`src/rtl/traffic_light_safety_monitor.sv`:
```
// traffic_light_safety_monitor: vets controller light vectors, drives lamps, latches faults into flashing red.
// Optional stuck-input watchdog enabled by defining WATCHDOG_EN.
module traffic_light_safety_monitor #(
  parameter int FLASH_HALF   = 5,
  parameter int MIN_YELLOW   = 2,
  parameter int SYNC_CYCLES  = 4,
  parameter int STUCK_CYCLES = 64
) (
  input  logic       clk,
  input  logic       rst,
  input  logic [2:0] light_M1_in,
  input  logic [2:0] light_M2_in,
  input  logic [2:0] light_MT_in,
  input  logic [2:0] light_S_in,
  input  logic       fault_clr,
  output logic [2:0] lamp_M1,
  output logic [2:0] lamp_M2,
  output logic [2:0] lamp_MT,
  output logic [2:0] lamp_S,
  output logic       fault,
  output logic [2:0] fault_code
);
  localparam logic [2:0] RED = 3'b100;
  localparam logic [2:0] YEL = 3'b010;
  localparam logic [2:0] GRN = 3'b001;
  localparam int YW = $clog2(MIN_YELLOW + 1);
  localparam int FW = $clog2(FLASH_HALF + 1);
  localparam int SW = $clog2(SYNC_CYCLES + 1);
  typedef enum logic [1:0] {S_WAIT, S_PASS, S_FAULT} state_t;
  state_t r_state, w_state_nx;
  logic [3:0][2:0] w_in, r_prev, r_lamp, w_lamp_nx;
  logic [3:0][YW-1:0] r_ycnt;
  logic [3:0] w_go;
  logic [2:0] r_code, w_code, w_code_nx;
  logic [SW-1:0] r_sync, w_sync_nx;
  logic [FW-1:0] r_flash, w_flash_nx;
  logic r_on, w_on_nx, w_illegal, w_short, w_conflict, w_stuck, w_flip;
  assign w_in = {light_S_in, light_MT_in, light_M2_in, light_M1_in};
  assign w_go = {|light_S_in[1:0], |light_MT_in[1:0], |light_M2_in[1:0], |light_M1_in[1:0]};
  assign w_conflict = (w_go[3] & (w_go[0] | w_go[1] | w_go[2])) | (w_go[2] & w_go[1]);
  always_comb begin
    w_illegal = 1'b0;
    w_short = 1'b0;
    for (int k = 0; k < 4; k++) begin
      w_illegal = w_illegal | !$onehot(w_in[k]);
      w_short = w_short | (w_in[k] == RED && (r_prev[k] == GRN ||
                (r_prev[k] == YEL && r_ycnt[k] < YW'(MIN_YELLOW))));
    end
  end
`ifdef WATCHDOG_EN
  localparam int KW = $clog2(STUCK_CYCLES + 1);
  logic [KW-1:0] r_stuck;
  logic w_same;
  assign w_same = w_in == r_prev;
  assign w_stuck = r_state == S_PASS && w_same && r_stuck == KW'(STUCK_CYCLES - 1);
  always_ff @(posedge clk)
    r_stuck <= (rst || r_state != S_PASS || !w_same) ? '0 : r_stuck + 1'b1;
`else
  assign w_stuck = STUCK_CYCLES < 0;
`endif
  assign w_code = w_illegal ? 3'd1 : w_conflict ? 3'd2 : w_short ? 3'd3 : w_stuck ? 3'd4 : 3'd0;
  assign w_flip = r_flash == FW'(FLASH_HALF - 1);
  always_comb begin
    w_state_nx = r_state;
    w_lamp_nx = {4{RED}};
    w_code_nx = r_code;
    w_sync_nx = '0;
    w_flash_nx = '0;
    w_on_nx = 1'b1;
    case (r_state)
      S_PASS: begin
        if (w_code != 3'd0) begin
          w_state_nx = S_FAULT;
          w_code_nx = w_code;
        end else w_lamp_nx = w_in;
      end
      S_WAIT: begin
        if (w_code != 3'd0) begin
          w_state_nx = S_FAULT;
          w_code_nx = w_code;
        end else if (r_sync == SW'(SYNC_CYCLES - 1)) begin
          w_state_nx = S_PASS;
          w_code_nx = 3'd0;
        end else w_sync_nx = r_sync + 1'b1;
      end
      S_FAULT: begin
        if (fault_clr) w_state_nx = S_WAIT;
        else begin
          w_flash_nx = w_flip ? '0 : r_flash + 1'b1;
          w_on_nx = w_flip ? !r_on : r_on;
          w_lamp_nx = w_on_nx ? {4{RED}} : '0;
        end
      end
      default: w_state_nx = S_WAIT;
    endcase
  end
  always_ff @(posedge clk) begin
    if (rst) begin
      r_state <= S_WAIT;
      r_lamp <= {4{RED}};
      r_code <= '0;
      r_prev <= '0;
      r_ycnt <= '0;
      r_sync <= '0;
      r_flash <= '0;
      r_on <= 1'b1;
    end else begin
      r_state <= w_state_nx;
      r_lamp <= w_lamp_nx;
      r_code <= w_code_nx;
      r_prev <= w_in;
      r_sync <= w_sync_nx;
      r_flash <= w_flash_nx;
      r_on <= w_on_nx;
      for (int k = 0; k < 4; k++)
        r_ycnt[k] <= w_in[k] != YEL ? '0 : r_ycnt[k] == YW'(MIN_YELLOW) ? r_ycnt[k] : r_ycnt[k] + 1'b1;
    end
  end
  assign {lamp_S, lamp_MT, lamp_M2, lamp_M1} = r_lamp;
  assign fault = r_state == S_FAULT;
  assign fault_code = r_code;
endmodule
```
`config.mk`:
```
export PLATFORM = ihp-sg13g2
export DESIGN_NAME = traffic_light_safety_monitor
export DESIGN_NICKNAME = d
export VERILOG_FILES = /design/src/rtl/traffic_light_safety_monitor.sv
export SDC_FILE = /design/constraint.sdc
export NUM_CORES = 1
export LEC_CHECK = 0
export BUFFER_PORTS_ARGS = -buffer_cell sg13g2_buf_2
export CAP_MARGIN = 20
export CORE_MARGIN = 18
export CORE_UTILIZATION = 50
export DETAILED_ROUTE_END_ITERATION = 16
export PLACE_DENSITY = 0.75
export SETUP_SLACK_MARGIN = 0.4
export SYNTH_ARGS = -nofsm -noshare
export SYNTH_HDL_FRONTEND = slang
export SYNTH_SLANG_ARGS = --single-unit
```
`constraint.sdc`:
```
create_clock -name clk -period 1.1 [get_ports clk]
set_clock_uncertainty 0.05 [all_clocks]
set_input_delay 0.055 -clock clk [delete_from_list [all_inputs] [get_ports clk]]
set_output_delay 0.055 -clock clk [all_outputs]
set_load 0.05 [all_outputs]
```
==> impl_metrics.toml, run 1 <==
[timing]
worst_slew_pin_slew_ns = 0.200
period_share_pct = 117
fin_tns_setup_ns = -2.37
fmax_ghz = 0.775
grt_setup_unrepaired = "true"
slew_violations = 0
period_needed_ns = 1.29
finalHoldViolCount = 0
timing.final.ws_setup_ns = -0.191
setup_viol = 19
slew_headroom_pct = 92.0
drv_fanout = 0

[route]
num_vias = 1545
wl_per_cell_um = 20.1
drt_iter0_drc = 91
viasPerCell = 4.98
ant_nets = 0
finalWirelength_um = 6220
first_pass_iters = 4
drc = 0

[pwr]
intPower_mw = 2.54
p_seq_share_pct = 71.0
leakage_nw = 142
p_sw_uw = 469
switching_share_pct = 15.6
vdd_drop_max_mv = 4.38
combPwrFrac_pct = 7.6
p_clk_share_pct = 21.4
powerDensity_mw_per_mm2 = 644

[layout]
post_route_cells_drive_above_1_share_pct = 23.2
area_growth_syn_to_layout_pct = 36.2
fin_cells = 310
diodes = 0
final_common_cell = "tiehi"
layout_common_cells = "tiehi (43), dfrbpq_1 (41), buf_2 (37), buf_1 (37), nor2_1 (16)"
fillCellCount = 311
fin_nets = 322

[synthesis]
syn_area_mm2 = 0.00343
synthCells = 178
synth.area.top_cells = "dfrbpq_1 (61%), nor2_1 (4.2%), nor4_1 (4.1%)"
yosys_most_used_dff = "dfrbpq_1"
synth.top_cell.area_share_pct = 61.4
yosysWarnings = 1
synth-seq-cells = 43
yosysTopAreaCell = "dfrbpq_1"
synth.avg_cell_area_um2 = 19.3
synth.distinct_cells = 30
seq_area_frac_synth_pct = 61.4

[global_routing]
grt_pass1_wl_um = 9710
antenna_found_initial = 0
grt_pass1_vias = 1600
grtUsageTotal_pct = 6.34
overflow = 0
grt_max_degree = 9

[setup_path]
arrival_ns = 1.34
cp.required_ns = 1.15
path_class = "reg2reg"
worstPathMaxFanout = 5
crit_path_start_kind = "register"
endpoint_kind = "register"

[placed_design]
place_hpwl_um = 4590
dp.cells = 282
port_buffers = 29
place.gp.congestion = 0.469

[die]
core-area_mm2 = 0.00655
die_w_um = 119
die-height_um = 119
num_rows = 21
start_util_pct = 52.3
ioPinCount = 31
die-area_mm2 = 0.0141
taps = 0

[run]
drv_cap = 0

[outcome]
violations = "negative setup slack"
outcome = "finished with violations"

[clock_network]
htreeDepth = 3
ctsLongestPathBuffers = 2
cts_tree = "done"
cts_made_buffers = 9
root_buffer = "buf_4"
clock_sinks = 43
clkTransAtPathRegs_ns = 0.04
clk_latency_ns = 0.22

[worst_hold_path]
hp-class = "in2reg"
==> per-stage QoR <==
stage	hold WS, ns	setup slack [ns]	total power [mW]	cell area (um2)	util, %
3_3_place_gp	0.194	-0.116	2.35	4240	64.7
2_1_floorplan	0.0648	0.0151	2.27	3750	-
3_5_place_dp	0.201	-0.162	2.35	4240	64.7
4_1_cts	0.0144	-0.0846	3.01	4560	69.6
6_report	0.0308	-0.191	3.01	4670	71.3
5_1_grt	0.0196	-0.256	3.11	4670	71.3
==> worst max-delay path, stage by stage (launching register included) <==
cell      delay (ns)
dfrbpq_1        0.18
mux2_1          0.16
a22oi_1         0.13
nand4_1         0.19
buf_2           0.16
buf_2           0.10
o21ai_1         0.12
nand2_1         0.09
==> cell type report <==
cell class                      instances  area, um2  area share, %
Timing Repair Buffer                   80        729           15.6
Multi-Input combinational cell        120       1290           27.7
Sequential cell                        43       2110           45.2
Clock inverter                          5       27.2          0.583
Tie cell                               44        319           6.84
Inverter                                9       61.7           1.32
Clock buffer                            9        131           2.80
==> power by group through the flow <==
| stage | Clock (mW) | Sequential (mW) | Combinational [mW] |
|---|---|---|---|
| floorplan | 0 | 2.17 | 0.101 |
| global placement | 0 | 2.16 | 0.187 |
| detailed placement | 0 | 2.16 | 0.189 |
| CTS | 0.667 | 2.13 | 0.212 |
| global route | 0.723 | 2.13 | 0.254 |
| finish | 0.642 | 2.14 | 0.230 |
==> cell usage after synthesis, types with 2 or more instances <==
cell	n
dfrbpq_1	43
inv_1	9
nor4_1	13
nand3_1	2
a21oi_1	4
buf_1	2
nor2_1	20
xor2_1	4
nor2b_1	10
nor4_2	2
or2_1	3
nand2_1	7
o21ai_1	10
a21o_1	2
nor3_1	5
mux2_1	2
nand4_1	2
nand2b_1	12
and2_1	6
a22oi_1	4
xnor2_1	7
==> final timing paths <==
path | from | endpoint | slack, ns | cells past startpoint
max | r_prev[7] | lamp_MT[2] | -0.19 | 7
min | light_M1_in[2] | r_ycnt[1] | 0.03 | 3
max reg2reg | r_prev[7] | lamp_MT[2] | -0.19 | 7
min reg2reg | r_ycnt[2] | r_ycnt[2] | 0.22 | 1
==> flip-flops by register name, indices dropped and copies added, names as in the netlist, 3 cells and up <==
signal	cells
lamp_M2	3
lamp_S	3
lamp_MT	3
r_prev	12
lamp_M1	3
r_flash	3
r_ycnt	8
r_sync	3
==> logic make-up (layout without fill, tap and decap cells) <==
kind of cell           Yosys count  count (layout)  share of synthesized area (%)
flip-flops                      43              43                           61.4
other                            2              44                          0.423
XOR/XNOR                        11              11                           4.66
AO/OA/AOI/OAI                   20              20                           5.71
AND/OR/NAND/NOR                 87              87                           23.8
multiplexers                     2               2                           1.06
buffers and inverters           13             103                           2.96
==> what timing repair did <==
item / CTS / global route
setup buffers: 9 / 3
hold buffers: 2 / 0
pin swaps: 5 / 6
resized for setup: 11 / 16
setup endpoints to repair: 24 / 30
cloned: 0 / 0
hold endpoints to repair: 4 / 0
==> metal layers <==
metal	vias up	routed length, um	track usage (%)
Metal4	0	187	0.135
Metal2	649	3460	16.4
Metal3	36	2570	9.64
Metal1	860	-	-
Metal5	-	0	0
(Power assumes the default switching activity.)
==> run 2, diff against run 1 <==
--- a/config.mk
+++ b/config.mk
@@ -11,7 +11,6 @@
 export CORE_UTILIZATION = 50
 export DETAILED_ROUTE_END_ITERATION = 16
 export PLACE_DENSITY = 0.75
-export SETUP_SLACK_MARGIN = 0.4
 export SYNTH_ARGS = -nofsm -noshare
 export SYNTH_HDL_FRONTEND = slang
 export SYNTH_SLANG_ARGS = --single-unit
==> run 2 against run 1 <==
Critical path type unchanged. Setup slack improved by 0.077 ns. Largest cell class unchanged. Combinational power fell by 14%. Maximum frequency rose by 6.3%. Critical endpoint is now lamp_M2[2]. The flow still finishes with violations (negative setup slack). Largest power group unchanged. Die area did not move. Count of clock-buffer cells in the layout did not move.
==> impl_metrics.toml, run 2 (synthesis results as in run 1) <==
[global_routing]
overflow = 0
grt_pass1_wl_um = 9730
grtUsagemetal4_pct = 0.202
grtUsageTotal_pct = 6.35
antenna_found_initial = 0
top_usage_layer = "Metal2"
metal3_usage_pct = 9.08
grt_pass1_vias = 1586
grt_max_degree = 9
grt_use_metal2_pct = 17.2

[timing]
grt_setup_unrepaired = "true"
timing.final.ws_setup_ns = -0.114
worst_slew_pin_slew_ns = 0.251
slew_headroom_pct = 90.0
fin_tns_setup_ns = -1.51
slew_violations = 0
setup_viol = 18
period_needed_ns = 1.21
fmax_ghz = 0.823
drv_fanout = 0
finalHoldViolCount = 0
period_share_pct = 110

[route]
wl_per_cell_um = 19.8
num_vias = 1488
first_pass_iters = 4
drt_iter0_drc = 75
drc = 0
ant_nets = 0
finalWirelength_um = 5950
viasPerCell = 4.94

[setup_path]
cpPeakStageDelay_ns = 0.19
worst_path_most_repeated_cell = "buf_2"
regToRegStartpoint = "r_prev[7]"
critical_path_buf_inv_count = 2
endpoint_kind = "register"
worstPathCellList = "mux2_1, a22oi_1, nand4_1, buf_2, buf_2, o21ai_1, nand2_1"
crit_slowest_cell = "dfrbpq_1"
reg2reg_slack_ns = -0.11
path_class = "reg2reg"
cp.required_ns = 1.15
r2r_cells = 7
reg2reg_to = "lamp_M2[2]"
worstPathMaxFanout = 4
crit_family = "compound AO/OA/AOI/OAI gates"
crit_path_start_kind = "register"
arrival_ns = 1.27

[layout]
top_register = "r_prev"
largest_reg_flops = 12
post_route_cells_drive_above_1_share_pct = 19.6
area_growth_syn_to_layout_pct = 30.9
finish.utilization_pct = 68.5
fin_cells = 301
fillCellCount = 330
diodes = 0
largestRegisters = "r_prev: 12 flops, r_ycnt: 8 flops"
fin_nets = 313
layout_common_cells = "dfrbpq_1 (43), tiehi (43), buf_2 (36)"

[clock_network]
clock_sinks = 43
htreeDepth = 3
clkTransAtPathRegs_ns = 0.04
ctsLongestPathBuffers = 2
root_buffer = "buf_4"
cts_tree = "done"
clk_latency_ns = 0.23
cts_made_buffers = 9

[die]
die-height_um = 119
taps = 0
die_w_um = 119
ioPinCount = 31
die-area_mm2 = 0.0141
num_rows = 21
start_util_pct = 52.3
core-area_mm2 = 0.00655

[run]
drv_cap = 0

[worst_hold_path]
min_from = "light_MT_in[0]"
holdPathEnd = "r_ycnt[4]"
hp-class = "in2reg"
hold_depth = 3

[outcome]
outcome = "finished with violations"
violations = "negative setup slack"

[placed_design]
place_hpwl_um = 4740
dp.cells = 283
port_buffers = 29
place.gp.congestion = 0.456

[pwr]
leakage_nw = 148
powerDensity_mw_per_mm2 = 665
vdd_drop_max_mv = 7.75
p_total_mw = 2.99
-- run 2: repair_timing --
action                     4_1_cts  5_1_grt
resized for setup                4        7
gates cloned                     0        0
setup buffers                    4        1
hold endpoints to repair         1        0
pin swaps                        6        7
setup endpoints to repair       18       19
hold buffers                     1        0
-- run 2: final cells by class --
type / instances / area [um2] / share of cell area, %
flip-flops and latches: 43 / 2110 / 46.9
inverters: 9 / 49.0 / 1.09
multi-input cells: 120 / 1270 / 28.2
tie cells: 44 / 319 / 7.11
repair buffers: 71 / 590 / 13.1
clock inverters: 5 / 27.2 / 0.606
clock buffers: 9 / 131 / 2.91
-- run 2: routing by layer --
layer	up-vias	wire length, um
Metal4	2	105
Metal5	-	7
Metal2	629	3430
Metal3	22	2410
Metal1	835	-
-- run 2: worst max-delay path by stage --
stage          slack, ns           start  depth (start not counted)          to
3_5_place_dp       -0.21  light_M2_in[0]                          8  lamp_M2[1]
4_1_cts            -0.12       r_prev[7]                          6   r_sync[0]
5_1_grt            -0.18       r_prev[7]                          7  lamp_M2[2]
2_1_floorplan      0.008       r_ycnt[3]                          7   r_sync[2]
6_report           -0.11       r_prev[7]                          7  lamp_M2[2]
3_3_place_gp       -0.19   light_S_in[2]                          8  lamp_M2[1]
-- run 2: power breakdown --
group / internal, mW / switching [mW]
registers: 2.12 / 0.0132
clock network: 0.314 / 0.341
logic: 0.0812 / 0.116
-- run 2: through the flow --
| step | hold WS [ns] | cell area [um2] | setup WS (ns) |
|---|---|---|---|
| after floorplan | 0.0648 | 3740 | 0.00817 |
| after CTS | 0.0192 | 4460 | -0.125 |
| final | 0.0307 | 4490 | -0.114 |
| after global placement | 0.187 | 4230 | -0.185 |
| after global routing | 0.0208 | 4490 | -0.180 |
| after detailed placement | 0.187 | 4230 | -0.210 |
-- run 2: worst min-delay path: stages --
cell and delay [ns]:
buf_2 0.06, buf_2 0.10, nor4_1 0.05
